--- config.mk ---
export PLATFORM = asap7
export DESIGN_NAME = csd_recoder_flat
export DESIGN_NICKNAME = d
export VERILOG_FILES = /design/src/rtl/csd_recoder_if.sv /design/src/rtl/csd_recoder.sv /design/src/flat_wrapper.sv
export SDC_FILE = /design/constraint.sdc
export NUM_CORES = 1
export LEC_CHECK = 0
export ABC_AREA = 1
export ABC_CLOCK_PERIOD_IN_PS = 330
export BUFFER_PORTS_ARGS = -buffer_cell BUFx2_ASAP7_75t_R
export CAP_MARGIN = 40
export CORE_UTILIZATION = 39
export CORNER = WC
export CTS_CLUSTER_SIZE = 20
export DETAILED_ROUTE_END_ITERATION = 16
export GPL_ROUTABILITY_DRIVEN = 0
export GPL_TIMING_DRIVEN = 0
export SLEW_MARGIN = 20
export SYNTH_ARGS = -nofsm -noshare
export SYNTH_HDL_FRONTEND = slang
export SYNTH_SLANG_ARGS = --single-unit
--- constraint.sdc ---
# times in ps, capacitances in fF
create_clock -name clk -period 330 [get_ports clk]
set_clock_uncertainty 10 [all_clocks]
set_input_delay 99 -clock clk [delete_from_list [all_inputs] [get_ports clk]]
set_output_delay 99 -clock clk [all_outputs]
set_load 1 [all_outputs]
--- src/rtl/csd_recoder_if.sv ---
// Valid/ready bundle between a coefficient source, the CSD recoder and a digit consumer.
// master: recoder view (accepts coefficients, produces digit beats).
// slave : environment view (supplies coefficients, consumes digit beats).
interface csd_recoder_if #(
    parameter int unsigned W  = 16,
    parameter int unsigned PW = $clog2(W),
    parameter int unsigned CW = $clog2(W + 1)
);
    logic                 in_valid;
    logic                 in_ready;
    logic signed [W-1:0]  coef;
    logic                 out_valid;
    logic                 out_ready;
    logic                 dig_nz;
    logic                 dig_neg;
    logic [PW-1:0]        dig_pos;
    logic                 out_last;
    logic [CW-1:0]        nz_count;

    modport master (
        input  in_valid, coef, out_ready,
        output in_ready, out_valid, dig_nz, dig_neg, dig_pos, out_last, nz_count
    );

    modport slave (
        output in_valid, coef, out_ready,
        input  in_ready, out_valid, dig_nz, dig_neg, dig_pos, out_last, nz_count
    );
endinterface

--- src/rtl/csd_recoder.sv ---
// Sequential canonical-signed-digit recoder: one W-bit coefficient in, CSD digits out LSB first.
// Optional build macro CSD_ZERO_SKIP_EN: emit only nonzero digits (a lone zero beat for coef 0).
module csd_recoder #(
    parameter int unsigned W  = 16,
    parameter int unsigned PW = $clog2(W),
    parameter int unsigned CW = $clog2(W + 1)
) (
    input  logic          clk,
    input  logic          rst,
    csd_recoder_if.master bus
);
    typedef enum logic {IDLE, RUN} state_t;

    state_t         state;
    logic [W-1:0]   sr;      // remaining coefficient bits, sr[0] is the bit of position pos
    logic           carry;
    logic [PW-1:0]  pos;
    logic           rdy_q;
    logic           ov_q;
    logic           nz_q;
    logic           neg_q;
    logic           last_q;
    logic [PW-1:0]  dpos_q;
    logic [CW-1:0]  cnt_q;

    logic [W-1:0]   src;
    logic           cin;
    logic           b_nz;
    logic           b_neg;
    logic           b_cout;
    logic [W-1:0]   nxt;
`ifdef CSD_ZERO_SKIP_EN
    logic           rem_zero;
`endif

    // Digit for the bit under examination: the incoming coef when idle, the shift register otherwise.
    always_comb begin
        src = sr;
        cin = carry;
        if (state == IDLE) begin
            src = bus.coef;
            cin = 1'b0;
        end
        b_nz   = src[0] ^ cin;
        b_neg  = b_nz & src[1];
        b_cout = (src[0] & cin) | b_neg;
        nxt    = {src[W-1], src[W-1:1]};
`ifdef CSD_ZERO_SKIP_EN
        // All higher digits are zero when the remaining value plus carry is 0 (or wraps to 0).
        rem_zero = ((nxt == '0) && !b_cout) || ((nxt == '1) && b_cout);
`endif
    end

    // in_ready is dropped for the reset cycle itself so nothing is accepted while rst is high.
    assign bus.in_ready  = rdy_q & ~rst;
    assign bus.out_valid = ov_q;
    assign bus.dig_nz    = nz_q;
    assign bus.dig_neg   = neg_q;
    assign bus.dig_pos   = dpos_q;
    assign bus.out_last  = last_q;
    assign bus.nz_count  = cnt_q;

    // Control FSM, recoding datapath and registered beat outputs.
    always_ff @(posedge clk) begin
        if (rst) begin
            state  <= IDLE;
            sr     <= '0;
            carry  <= 1'b0;
            pos    <= '0;
            rdy_q  <= 1'b1;
            ov_q   <= 1'b0;
            nz_q   <= 1'b0;
            neg_q  <= 1'b0;
            last_q <= 1'b0;
            dpos_q <= '0;
            cnt_q  <= '0;
        end else begin
            case (state)
                IDLE: begin
                    if (bus.in_valid) begin
                        state  <= RUN;
                        rdy_q  <= 1'b0;
                        sr     <= nxt;
                        carry  <= b_cout;
                        pos    <= PW'(1);
                        nz_q   <= b_nz;
                        neg_q  <= b_neg;
                        dpos_q <= '0;
                        cnt_q  <= CW'(b_nz);
`ifdef CSD_ZERO_SKIP_EN
                        ov_q   <= b_nz | rem_zero;
                        last_q <= rem_zero;
`else
                        ov_q   <= 1'b1;
                        last_q <= 1'b0;
`endif
                    end
                end
                RUN: begin
`ifdef CSD_ZERO_SKIP_EN
                    if (ov_q) begin
                        if (bus.out_ready) begin
                            if (last_q) begin
                                state  <= IDLE;
                                rdy_q  <= 1'b1;
                                nz_q   <= 1'b0;
                                neg_q  <= 1'b0;
                                dpos_q <= '0;
                                cnt_q  <= '0;
                                last_q <= 1'b0;
                            end
                            ov_q <= 1'b0;
                        end
                    end else begin
                        sr    <= nxt;
                        carry <= b_cout;
                        pos   <= pos + PW'(1);
                        if (b_nz) begin
                            ov_q   <= 1'b1;
                            nz_q   <= 1'b1;
                            neg_q  <= b_neg;
                            dpos_q <= pos;
                            last_q <= rem_zero;
                            cnt_q  <= cnt_q + CW'(1);
                        end
                    end
`else
                    if (bus.out_ready) begin
                        if (last_q) begin
                            state  <= IDLE;
                            rdy_q  <= 1'b1;
                            ov_q   <= 1'b0;
                            nz_q   <= 1'b0;
                            neg_q  <= 1'b0;
                            dpos_q <= '0;
                            cnt_q  <= '0;
                            last_q <= 1'b0;
                        end else begin
                            sr     <= nxt;
                            carry  <= b_cout;
                            pos    <= pos + PW'(1);
                            nz_q   <= b_nz;
                            neg_q  <= b_neg;
                            dpos_q <= pos;
                            last_q <= (pos == PW'(W - 1));
                            cnt_q  <= cnt_q + CW'(b_nz);
                        end
                    end
`endif
                end
                default: state <= IDLE;
            endcase
        end
    end
endmodule

--- src/flat_wrapper.sv ---
// flat-port wrapper written by rule: the top's interface ports become plain ports
module csd_recoder_flat 
#(
    parameter int unsigned W  = 16,
    parameter int unsigned PW = $clog2(W),
    parameter int unsigned CW = $clog2(W + 1)
)
  (clk, rst, bus_in_valid, bus_coef, bus_out_ready, bus_in_ready, bus_out_valid, bus_dig_nz, bus_dig_neg, bus_dig_pos, bus_out_last, bus_nz_count);
  csd_recoder_if #(.W(W), .PW(PW), .CW(CW)) bus_i ();
  input  logic clk;
  input  logic rst;
  input wire logic [$bits(bus_i.in_valid)-1:0] bus_in_valid;
  input wire logic [$bits(bus_i.coef)-1:0] bus_coef;
  input wire logic [$bits(bus_i.out_ready)-1:0] bus_out_ready;
  output wire logic [$bits(bus_i.in_ready)-1:0] bus_in_ready;
  output wire logic [$bits(bus_i.out_valid)-1:0] bus_out_valid;
  output wire logic [$bits(bus_i.dig_nz)-1:0] bus_dig_nz;
  output wire logic [$bits(bus_i.dig_neg)-1:0] bus_dig_neg;
  output wire logic [$bits(bus_i.dig_pos)-1:0] bus_dig_pos;
  output wire logic [$bits(bus_i.out_last)-1:0] bus_out_last;
  output wire logic [$bits(bus_i.nz_count)-1:0] bus_nz_count;
  assign bus_i.in_valid = bus_in_valid;
  assign bus_i.coef = bus_coef;
  assign bus_i.out_ready = bus_out_ready;
  assign bus_in_ready = bus_i.in_ready;
  assign bus_out_valid = bus_i.out_valid;
  assign bus_dig_nz = bus_i.dig_nz;
  assign bus_dig_neg = bus_i.dig_neg;
  assign bus_dig_pos = bus_i.dig_pos;
  assign bus_out_last = bus_i.out_last;
  assign bus_nz_count = bus_i.nz_count;
  csd_recoder #(.W(W), .PW(PW), .CW(CW)) u_core (.clk(clk), .rst(rst), .bus(bus_i));
endmodule
## Word level (Yosys, flattened, before mapping)

Cells that the tools add are included.

- Add/sub/neg operators: 2
- Multiplexer cells: 45
- Equality and inequality tests: 5
- Reductions and logical operators: 3
- Bitwise gates (word level): 7

Operators by type and width:

| kind | number |
|---|---|
| 16-bit two-way mux | 4 |
| 16-bit one-hot mux with 2 select lines | 1 |
| 4-bit two-way mux | 6 |
| 1-bit two-way mux | 21 |
| 4-bit one-hot mux with 2 select lines | 2 |
| 5-bit two-way mux | 3 |
| 1-bit one-hot mux with 2 select lines | 7 |
| 5-bit one-hot mux with 2 select lines | 1 |
| 2-bit != test, second input constant | 4 |
| 3-bit AND reduction | 2 |
| 5-bit by 1-bit adder with 5-bit output | 1 |
| 4-bit by 1-bit adder with 4-bit output, second input constant | 1 |
| 4-bit equality test, second input constant | 1 |
| 1-bit bitwise AND | 3 |
| 1-bit inverter | 2 |
| 2-bit AND reduction | 1 |
| 1-bit OR | 1 |
| 1-bit XOR | 1 |

- Bits in registers: 36
- Output and inout port bits: 14
- Logic and storage cells: 73
- Bits of input ports: 20

## Logic depth before layout (Yosys ltp)

Gate-level depths: netlist of the first run.

- Depth after elaboration: 7
- Mapped depth: 8
- Depth with buffers taken out: 7

## Worst setup path after synthesis of the first run

Ideal clock, no wire load.

- Path type: reg-to-reg
- From: register u_core.state
- To: register u_core.cnt_q[2] (netlist: u_core.bus.nz_count[2])
- Setup time: 28.0 ps
- Period minus slack after synthesis: 357.9 ps
- Required time: 292.0 ps
- Buffers on the path: 1
- Data arrival time: 319.9 ps
- Slack: -27.9 ps
- Cell stages (with the launch flop): 9
- Cell sequence: DFFHQNx1 BUFx6f INVx3 NAND2x1 NAND2x1 AO21x2 INVx2 AND2x2 AND2x2

- Longest elaborated chain between the ends: 6
- Elaborated cells on any way between the ends: 11
- Classes of those cells: add/sub (1); eq/ne (2); mux (5); bitwise (2); reduce/logical (1)

Ends and longest elaborated chain:

| element | line | RTL |
|---|---|---|
| from (decl) | csd_recoder.sv:14 | `state_t state;` |
| from (signal assigned) | csd_recoder.sv:66 | `state <= IDLE;` |
| from (signal assigned) | csd_recoder.sv:81 | `state <= RUN;` |
| from (signal assigned) | csd_recoder.sv:130 | `state <= IDLE;` |
| 16-bit two-way mux or 1-bit two-way mux (tied branches) | csd_recoder.sv:40 | `if (state == IDLE) begin` |
| 1-bit XOR | csd_recoder.sv:44 | `b_nz = src[0] ^ cin;` |
| 5-bit by 1-bit adder with 5-bit output | csd_recoder.sv:146 | `cnt_q <= cnt_q + CW'(b_nz);` |
| 5-bit two-way mux | csd_recoder.sv:129 | `if (last_q) begin` |
| 5-bit two-way mux | csd_recoder.sv:128 | `if (bus.out_ready) begin` |
| 5-bit one-hot mux with 2 select lines | csd_recoder.sv:78 | `case (state)` |
| to (signal assigned) | csd_recoder.sv:89 | `cnt_q <= CW'(b_nz);` |
| to (signal assigned) | csd_recoder.sv:146 |  |
| to (decl) | csd_recoder.sv:24 | `logic [CW-1:0] cnt_q;` |

Several ways; a longest one is shown, not always the timed one. The select of a mux whose other input is x is not followed.
A chain may end at the register's enable or synchronous reset.

## Worst setup path after layout of the first run

- From: register u_core.state
- To: register u_core.pos[3]

- Longest elaborated chain between the ends: 3
- Elaborated cells on any way between the ends: 6
- Classes of those cells: eq/ne (3); mux (1); bitwise (1); reduce/logical (1)

Ends and longest elaborated chain:

| element | line | RTL |
|---|---|---|
| 1-bit inverter | csd_recoder.sv:78 |  |
| 2-bit != test (no source line) | n/a |  |
| 3-bit AND reduction (no source line) | n/a |  |
| to (signal assigned) | csd_recoder.sv:141 | `pos <= pos + PW'(1);` |
| to (decl) | csd_recoder.sv:17 | `logic [PW-1:0] pos;` |

Several ways; a longest one is shown, not always the timed one.

==> results of run 1 <==
==> metrics by stage <==
step	worst slack, ps	hold WS [ps]	TNS (ps)	instance area, µm²
after floorplan	-17.9	63.1	-204	25.5
after global placement	-60.1	64.7	-1157	29.6
after detailed placement	-58.5	65.3	-1122	29.6
after CTS	-27.4	48.6	-458	32.2
after global routing	-33.3	46.8	-713	33.6
final	-23.1	50.4	-412	33.6
==> per-layer routing <==
layer | share of wire, % | vias to the layer above | track usage, %
M2 | 41 | 990 | 12.9
M1 | - | 809 | -
M5 | 4.4 | 0 | 2.66
M3 | 46 | 77 | 11.9
M7 | 0 | - | 0
M4 | 8.8 | 26 | 2.64
M6 | 0 | 0 | 0
==> sequential cells by signal, indices dropped and copies added (netlist names) <==
name                  cells
u_core.sr                15
u_core.bus.nz_count       5
u_core.bus.dig_pos        4
u_core.pos                4
u_core.bus.dig_neg        1
u_core.bus.dig_nz         1
u_core.bus.out_last       1
u_core.bus.out_valid      1
u_core.carry              1
u_core.rdy_q              1
u_core.state              1
==> worst min-delay path: cells and delay by family <==
kind                   cells  cell delay (ps)
buffers and inverters      1               24
AND/OR/NAND/NOR            1               22
AO/OA/AOI/OAI              1               18
==> layout by cell type, fill, tap and decap left out <==
| master | n |
|---|---|
| OA211x2 | 2 |
| NOR2x1 | 11 |
| AND2x4 | 1 |
| AO32x1 | 2 |
| INVx4 | 1 |
| AND3x2 | 1 |
| AOI21x1 | 22 |
| AND3x1 | 1 |
| INVx2 | 5 |
| OAI21x1 | 4 |
| INVx3 | 1 |
| OA21x2 | 19 |
| BUFx10 | 1 |
| NAND2x2 | 5 |
| AND2x2 | 9 |
| OR4x1 | 1 |
| NAND3x1 | 1 |
| DFFHQNx1 | 35 |
| NAND2x1 | 23 |
| AO21x1 | 22 |
| INVx1 | 20 |
| AOI22x1 | 1 |
| BUFx2 | 64 |
| OAI22x1 | 1 |
| AO21x2 | 2 |
| AO22x2 | 1 |
| BUFx6f | 7 |
| BUFx3 | 16 |
==> worst max-delay path by stage <==
stage / endpoint / startpoint / cells after the start / slack, ps
2_1_floorplan: u_core.pos[3]$_SDFFE_PP0P_ / u_core.state$_SDFF_PP0_ / 7 / -18
3_3_place_gp: u_core.pos[3]$_SDFFE_PP0P_ / bus_in_valid / 7 / -60
3_5_place_dp: u_core.pos[3]$_SDFFE_PP0P_ / bus_in_valid / 7 / -59
4_1_cts: u_core.pos[3]$_SDFFE_PP0P_ / u_core.state$_SDFF_PP0_ / 7 / -27
5_1_grt: u_core.pos[3]$_SDFFE_PP0P_ / u_core.state$_SDFF_PP0_ / 7 / -33
6_report: u_core.pos[3]$_SDFFE_PP0P_ / u_core.state$_SDFF_PP0_ / 7 / -23
==> repair_timing <==
item	4_1_cts	5_1_grt
setup buffers	22	12
pin swaps	6	7
gates cloned	1	0
resized for setup	16	16
hold buffers	0	0
setup endpoints to repair	40	42
==> power breakdown <==
group / switching [µW] / internal [µW]
clock network: 32.0 / 26.6
registers: 3.69 / 108
logic: 30.3 / 31.0
total: 65.9 / 165
==> area by class of cell <==
cell class                 count  area (µm²)  share of cell area [%]
multi-input combinational    129        13.1                    39.0
sequential                    35        10.2                    30.4
timing repair buffer          68        5.26                    15.7
tap                           58        1.69                    5.03
inverter                      27        1.33                    3.95
buffer                        12        1.31                    3.90
clock buffer                   8       0.714                    2.13
==> logic make-up (layout without fill, tap and decap cells) <==
logic type / Yosys count / count (layout)
AOI/OAI and AO/OA: 76 / 76
and+or+nand+nor: 53 / 53
buffers and inverters: 39 / 115
DFF: 35 / 35
==> impl_metrics.env, run 1 <==
export IMPL_num_vias=1902
export IMPL_area_delta_synth_final_pct=32.6
export IMPL_yosys_area_share_xor_xnor_pct=0
export IMPL_routed_wirelength_um=476
export IMPL_ys_seq_area_share_pct=40.3
export IMPL_slowest_delay_ps=90
export IMPL_r2r_start="u_core.state$_SDFF_PP0_"
export IMPL_r2r_slack_ps=-23
export IMPL_via_per_inst=5.64
export IMPL_cts_made_buffers=5
export IMPL_synth_warnings=1
export IMPL_synth_cells=203
export IMPL_yosys_area_share_simple_pct=18.9
export IMPL_worst_hold_path_type="input port to flip-flop"
export IMPL_synth_seq_cells=35
export IMPL_syn_num_nets=223
export IMPL_synth_compound_area_share_pct=31.5
export IMPL_wl_m2_um=194
export IMPL_synth_largest_area_cell="DFFHQNx1"
export IMPL_violations="setup timing"
export IMPL_critPathRequiredTime_ps=375
export IMPL_yosysMostFrequentCell="DFFHQNx1"
export IMPL_ys_top_cells_by_count="35 x DFFHQNx1, 27 x NAND2x1, 23 x INVx1"
export IMPL_placementRows=29
export IMPL_syn_area_um2=25.3
export IMPL_cts_tree="built"
export IMPL_die_area_um2=101
export IMPL_grt_remaining_overflow=0
export IMPL_drive_above_1_share_pct=48.4
export IMPL_yosys_area_share_adder_pct=0
export IMPL_postRouteAntennaNets=0
export IMPL_cts_sinks=35
export IMPL_slew_headroom_pct=76.0
export IMPL_wl_m4_um=42
export IMPL_crit_path_cell_trace="BUFx6f > NAND2x2 > INVx2 > AO21x2 > BUFx6f > AO21x1 > OAI22x1"
export IMPL_hold_end="u_core.bus.nz_count[0]$_SDFFE_PP0P_"
export IMPL_grt_pass1_wl_um=780
export IMPL_synth_comb_area_leader="compound AO/OA/AOI/OAI gates"
export IMPL_p_leak_uw=0.420
export IMPL_p_total_uw=232
export IMPL_worst_pin_slew_ps=76.8
export IMPL_period_share_pct=107
export IMPL_cp_max_fo=5
export IMPL_synth_flop_cell="DFFHQNx1"
export IMPL_layoutNonFillerInstCount=337
export IMPL_fillCellCount=371
export IMPL_chipHeight_um=10.1
export IMPL_wire_per_inst_um=1.41
export IMPL_irDropWorstVdd_mv=1.80
export IMPL_portBuffers=33
export IMPL_start_util_pct=40.5
export IMPL_first_global_vias=1846
export IMPL_fin_ws_ps=-23.1
export IMPL_postLayoutCoreUtil_pct=53.7
export IMPL_crit_path_end_kind="flip-flop"
export IMPL_period_minus_slack_ps=353
export IMPL_cp_arrival_ps=398
export IMPL_hold_start="bus_coef[0]"
export IMPL_dr_pass1_iters=2
export IMPL_clk_pin_slew_ps=52
export IMPL_rsz0062_at_grt="true"
export IMPL_clock_tree_buffer_depth=2
export IMPL_fmax_mhz=2830
export IMPL_path_buf_inv=3
export IMPL_synthArstFlopShare_pct=0
export IMPL_die_w_um=10.1
export IMPL_setup_violations=27
export IMPL_cp_top_family="compound AO/OA/AOI/OAI gates"
export IMPL_cap_violations=0
export IMPL_crit_top_cell="BUFx6f"
export IMPL_core_area_um2=62.6
export IMPL_hold_viol_final=0
export IMPL_ys_top_cells_by_area="DFFHQNx1 40%, AOI21x1 10%, NAND2x1 9.3%"
export IMPL_wl_m3_um=218
export IMPL_cts_root_buffer="BUFx2"
export IMPL_clock_latency_ps=78
export IMPL_critPathKind="flip-flop to flip-flop"
export IMPL_place_inst=294
export IMPL_status="finished, violations left"
export IMPL_r2r_end="u_core.pos[3]$_SDFFE_PP0P_"
export IMPL_dp_hpwl_um=332
export IMPL_avgSynthCellArea_um2=0.125
export IMPL_io_pins=34
export IMPL_grt_start_max_net_pins=11
export IMPL_track_usage_pct=6.15
export IMPL_synth_cell_types=24
export IMPL_drt_iter0_markers=24
export IMPL_startpoint_type="flip-flop"
export IMPL_diodes=0
export IMPL_worst_path_max_delay_cell="DFFHQNx1"
export IMPL_power_density_nw_per_um2=6890
export IMPL_drc_errors=0
export IMPL_htreeDepth=2
export IMPL_synth_top_area_share_pct=40.3
export IMPL_reg2reg_depth=7
export IMPL_final_nets=298
export IMPL_whs_path_depth=3
export IMPL_finalMaxSlewViolations=0
No activity file was read; power rests on OpenSTA's default activity.
==> inputs of run 2 (changes only) <==
Settings changed: ABC_CLOCK_PERIOD_IN_PS 330 to 395, SLEW_MARGIN 20 to unset.
Clock period 330 ps to 395 ps, I/O delays scaled along.
==> impl_metrics.env, run 2 (same netlist as run 1, synthesis figures left out) <==
export IMPL_core_area_um2=62.6
export IMPL_power_frac_comb_pct=23.2
export IMPL_regMostFlops="u_core.sr"
export IMPL_grt_busiest_layer="M2"
export IMPL_grt_remaining_overflow=0
export IMPL_largest_reg_flops=15
export IMPL_dr_pass1_iters=2
export IMPL_dp_hpwl_um=344
export IMPL_start_util_pct=40.5
export IMPL_drive_above_1_share_pct=38.0
export IMPL_grt_start_max_net_pins=11
export IMPL_via_per_inst=5.85
export IMPL_cts_made_buffers=5
export IMPL_most_common_layout_cells="49 x BUFx2, 35 x DFFHQNx1, 26 x NAND2x1"
export IMPL_routed_wirelength_um=454
export IMPL_setup_violations=0
export IMPL_grt_use_m4_pct=2.88
export IMPL_seqPwrFrac_pct=50.4
export IMPL_use_m2_pct=13.1
export IMPL_place_area_um2=29.4
export IMPL_worst_hold_path_type="flip-flop to flip-flop"
export IMPL_worst_pin_slew_ps=83.8
export IMPL_worst_path_max_delay_cell="BUFx4f"
export IMPL_p_leak_uw=0.342
export IMPL_startpoint_type="input port"
export IMPL_layoutNonFillerInstCount=303
export IMPL_hold_start="u_core.pos[3]$_SDFFE_PP0P_"
export IMPL_portBuffers=33
export IMPL_crit_path_cell_trace="BUFx2 > BUFx4f > NOR2x1 > BUFx2"
export IMPL_place_inst=294
export IMPL_wl_m2_um=192
export IMPL_die_w_um=10.1
export IMPL_io_pins=34
export IMPL_crit_start="rst"
export IMPL_crit_path_end_kind="output pin"
export IMPL_finalMaxSlewViolations=0
export IMPL_final_common_cell="BUFx2"
export IMPL_grt_pass1_wl_um=754
export IMPL_drc_errors=0
export IMPL_path_buf_inv=3
export IMPL_cap_violations=0
export IMPL_final_setup_tns_ps=0
export IMPL_p_switching_uw=52.8
export IMPL_first_global_vias=1712
export IMPL_cts_tree="built"
export IMPL_wl_m3_um=207
export IMPL_r2r_start="u_core.state$_SDFF_PP0_"
export IMPL_diodes=0
export IMPL_crit_top_cell="BUFx2"
export IMPL_hold_viol_final=0
export IMPL_period_minus_slack_ps=383
export IMPL_p_int_uw=132
export IMPL_drt_iter0_markers=20
export IMPL_critPathKind="input port to output pin"
export IMPL_die_area_um2=101
export IMPL_num_vias=1774
export IMPL_htreeDepth=2
export IMPL_postLayoutCoreUtil_pct=48.4
export IMPL_chipHeight_um=10.1
export IMPL_cp_arrival_ps=254
export IMPL_critPathRequiredTime_ps=267
export IMPL_fmax_mhz=2610
export IMPL_rsz0062_at_grt="false"
export IMPL_postRouteAntennaNets=0
export IMPL_fin_ws_ps=12.3
export IMPL_cts_sinks=35
export IMPL_clock_latency_ps=77
export IMPL_wire_per_inst_um=1.50
export IMPL_period_share_pct=96.9
export IMPL_cp_top_family="buffers and inverters"
export IMPL_power_density_nw_per_um2=6120
export IMPL_cp_max_fo=10
export IMPL_cts_root_buffer="BUFx2"
export IMPL_wl_m4_um=37
export IMPL_irDropWorstVdd_mv=1.61
export IMPL_slowest_delay_ps=48
export IMPL_use_m3_pct=11.5
export IMPL_placementRows=29
export IMPL_clkPwrFrac_pct=26.3
export IMPL_dp_slack_ps=-18.8
export IMPL_final_area_um2=30.3
export IMPL_track_usage_pct=6.05
export IMPL_slew_headroom_pct=73.8
export IMPL_clock_tree_buffer_depth=2
export IMPL_final_nets=264
export IMPL_status="finished clean"
export IMPL_area_delta_synth_final_pct=19.6
export IMPL_swShare_pct=28.5
export IMPL_clk_pin_slew_ps=49
==> run 2: path summary, 6_finish.rpt <==
path         cells past startpoint  slack [ps]                          to
max                              4          12                bus_in_ready
min                              1          66  u_core.pos[3]$_SDFFE_PP0P_
max reg2reg                      7          22  u_core.pos[3]$_SDFFE_PP0P_
min reg2reg                      1          66  u_core.pos[3]$_SDFFE_PP0P_
==> run 2: through the flow <==
stage | total power, µW | hold slack (ps)
6_report | 185 | 66.0
5_1_grt | 192 | 65.0
4_1_cts | 187 | 66.6
3_5_place_dp | 140 | 67.1
3_3_place_gp | 140 | 66.4
2_1_floorplan | 132 | 64.7
==> run 2: layer usage <==
layer	vias up	part of all wire [%]
M1	741	-
M2	946	42
M3	69	46
M4	18	8.1
M5	0	3.7
M6	0	0
M7	-	0
==> run 2: worst register-to-register path: stages, from the launching register on <==
cell      delay [ps]
DFFHQNx1          89
BUFx6f            40
NAND2x2           27
INVx2             19
AO21x2            53
BUFx6f            42
AO21x1            47
OAI22x1           22
==> run 2: layout make-up <==
cell class              count  area, µm²
fillers                   368       32.3
multi-input cells         129       12.8
flip-flops and latches     35       10.2
repair buffers             35       2.55
well taps                  58       1.69
inverters                  27       1.25
plain buffers              11       1.06
clock buffers               8      0.714
==> run 2: what timing repair did <==
item,CTS,global route
setup buffers,0,2
setup endpoints to repair,1,10
endpoints found under the hold margin,0,0
hold buffers,0,0
gates resized for setup,1,2
pin swaps,0,1
==> run 2: power by group through the flow <==
| stage | clock network, µW | registers, µW | logic (µW) |
|---|---|---|---|
| after floorplan | 0 | 96.6 | 35.1 |
| after global placement | 0 | 97.0 | 43.0 |
| after detailed placement | 0 | 97.0 | 43.0 |
| after CTS | 50.1 | 93.5 | 43.1 |
| after global routing | 52.8 | 93.9 | 45.5 |
| final | 48.8 | 93.5 | 43.0 |
==> inputs of run 3 (changes only) <==
Settings changed: BUFFER_PORTS_ARGS -buffer_cell BUFx2_ASAP7_75t_R to unset, CORE_UTILIZATION 39 to 30, DONT_BUFFER_PORTS set to 1.
==> impl_metrics.env, run 3 (same netlist as run 1, synthesis figures left out) <==
export IMPL_p_int_uw=129
export IMPL_first_global_vias=1560
export IMPL_multi_input_area_um2=12.8
export IMPL_hold_viol_final=0
export IMPL_routed_wirelength_um=453
export IMPL_critPathKind="flip-flop to flip-flop"
export IMPL_cts_tree="built"
export IMPL_whs_path_depth=2
export IMPL_drive_above_1_share_pct=27.6
export IMPL_area_delta_synth_final_pct=10.5
export IMPL_grt_remaining_overflow=0
export IMPL_diodes=0
export IMPL_core_area_um2=81.3
export IMPL_p_switching_uw=50.9
export IMPL_grt_start_max_net_pins=11
export IMPL_place_inst=269
export IMPL_placementRows=33
export IMPL_worst_pin_slew_ps=85.2
export IMPL_slew_headroom_pct=73.4
export IMPL_fmax_mhz=2700
export IMPL_num_vias=1626
export IMPL_die_w_um=11.2
export IMPL_p_leak_uw=0.294
export IMPL_cts_sinks=35
export IMPL_wire_per_inst_um=1.64
export IMPL_swShare_pct=28.2
export IMPL_portBuffers=0
export IMPL_clock_tree_buffer_depth=2
export IMPL_chipHeight_um=11.2
export IMPL_power_density_nw_per_um2=6440
export IMPL_most_common_layout_cells="35 x DFFHQNx1, 26 x NAND2x1, 23 x INVx1"
export IMPL_rsz0062_at_grt="false"
export IMPL_period_share_pct=93.8
export IMPL_cp_max_fo=10
export IMPL_final_setup_tns_ps=0
export IMPL_cap_violations=0
export IMPL_io_pins=34
export IMPL_cp_depth=7
export IMPL_clk_pin_slew_ps=51
export IMPL_crit_path_end_kind="flip-flop"
export IMPL_start_util_pct=31.2
export IMPL_cp_arrival_ps=415
export IMPL_postRouteAntennaNets=0
export IMPL_slowest_delay_ps=89
export IMPL_layoutNonFillerInstCount=276
export IMPL_final_common_cell="DFFHQNx1"
export IMPL_postLayoutCoreUtil_pct=34.4
export IMPL_dp_slack_ps=11.7
export IMPL_hold_buffers=0
export IMPL_reg2reg_depth=7
export IMPL_finalMaxSlewViolations=0
export IMPL_via_per_inst=5.89
export IMPL_final_nets=230
export IMPL_htreeDepth=2
export IMPL_seq_area_um2=10.2
export IMPL_startpoint_type="flip-flop"
export IMPL_final_area_um2=28.0
export IMPL_die_area_um2=125
export IMPL_dr_pass1_iters=2
export IMPL_seqPwrFrac_pct=51.9
export IMPL_cts_made_buffers=5
export IMPL_status="finished clean"
export IMPL_fin_ws_ps=24.3
export IMPL_drt_iter0_markers=48
export IMPL_cts_root_buffer="BUFx2"
export IMPL_clock_latency_ps=76
export IMPL_worst_hold_path_type="input port to flip-flop"
export IMPL_irDropWorstVdd_mv=1.53
export IMPL_regMostFlops="u_core.sr"
export IMPL_clkPwrFrac_pct=26.8
export IMPL_cp_top_family="compound AO/OA/AOI/OAI gates"
export IMPL_worst_path_max_delay_cell="DFFHQNx1"
export IMPL_grt_pass1_wl_um=720
export IMPL_crit_path_cell_trace="BUFx6f > NAND2x2 > INVx2 > AO21x2 > BUFx6f > AO21x1 > OAI22x1"
export IMPL_critPathRequiredTime_ps=439
export IMPL_crit_top_cell="BUFx6f"
export IMPL_power_frac_comb_pct=21.3
export IMPL_dp_hpwl_um=345
export IMPL_track_usage_pct=4.65
export IMPL_setup_violations=0
export IMPL_path_buf_inv=3
export IMPL_fillCellCount=398
export IMPL_place_area_um2=27.3
export IMPL_largest_reg_flops=15
export IMPL_period_minus_slack_ps=371
export IMPL_drc_errors=0
==> run 3: area by class of cell <==
cell class / count / share of cell area [%]
multi-input combinational: 129 / 45.8
inverter: 27 / 4.48
clock buffer: 7 / 2.45
tap: 66 / 6.88
sequential: 35 / 36.5
timing repair buffer: 1 / 0.260
buffer: 11 / 3.65
==> run 3: path summary, 6_finish.rpt <==
kind	startpoint	endpoint	slack, ps
setup reg to reg	u_core.state$_SDFF_PP0_	u_core.pos[3]$_SDFFE_PP0P_	24
setup / recovery	u_core.state$_SDFF_PP0_	u_core.pos[3]$_SDFFE_PP0P_	24
hold reg to reg	u_core.pos[3]$_SDFFE_PP0P_	u_core.pos[3]$_SDFFE_PP0P_	67
hold / removal	bus_coef[0]	u_core.bus.nz_count[0]$_SDFFE_PP0P_	38
==> run 3: power by group through the flow <==
stage,logic (µW),registers (µW),clock network [µW]
after floorplan,35.1,96.6,0
after detailed placement,38.7,97.1,0
final,38.5,93.5,48.3
after CTS,38.8,93.5,49.7
after global placement,38.5,97.0,0
after global routing,40.7,93.9,52.0
==> run 3: stage by stage <==
stage	total power (µW)	hold WS (ps)
6_report	180	38.3
5_1_grt	187	32.3
4_1_cts	182	35.8
3_5_place_dp	136	67.6
3_3_place_gp	136	67.1
2_1_floorplan	132	64.7
==> run 3: timing repair <==
item | in CTS | in global routing
setup buffers | 0 | 1
gates resized for setup | 0 | 1
endpoints found under the setup margin | 0 | 12
==> run 3: worst reg2reg max path, delay by kind of cell, from the launching register on <==
family,cells,stage delay (ps)
buffers and inverters,3,101
AND/OR/NAND/NOR,1,28
flip-flops,1,89
AO/OA/AOI/OAI,3,121
==> run 3: metal layers <==
metal / wire [µm] / vias up / GRT usage, %
M1: - / 672 / -
M2: 190 / 857 / 10.4
M3: 190 / 74 / 8.18
M4: 42 / 23 / 2.31
M5: 29 / 0 / 2.06
M6: 0 / 0 / 0
M7: 0 / - / 0
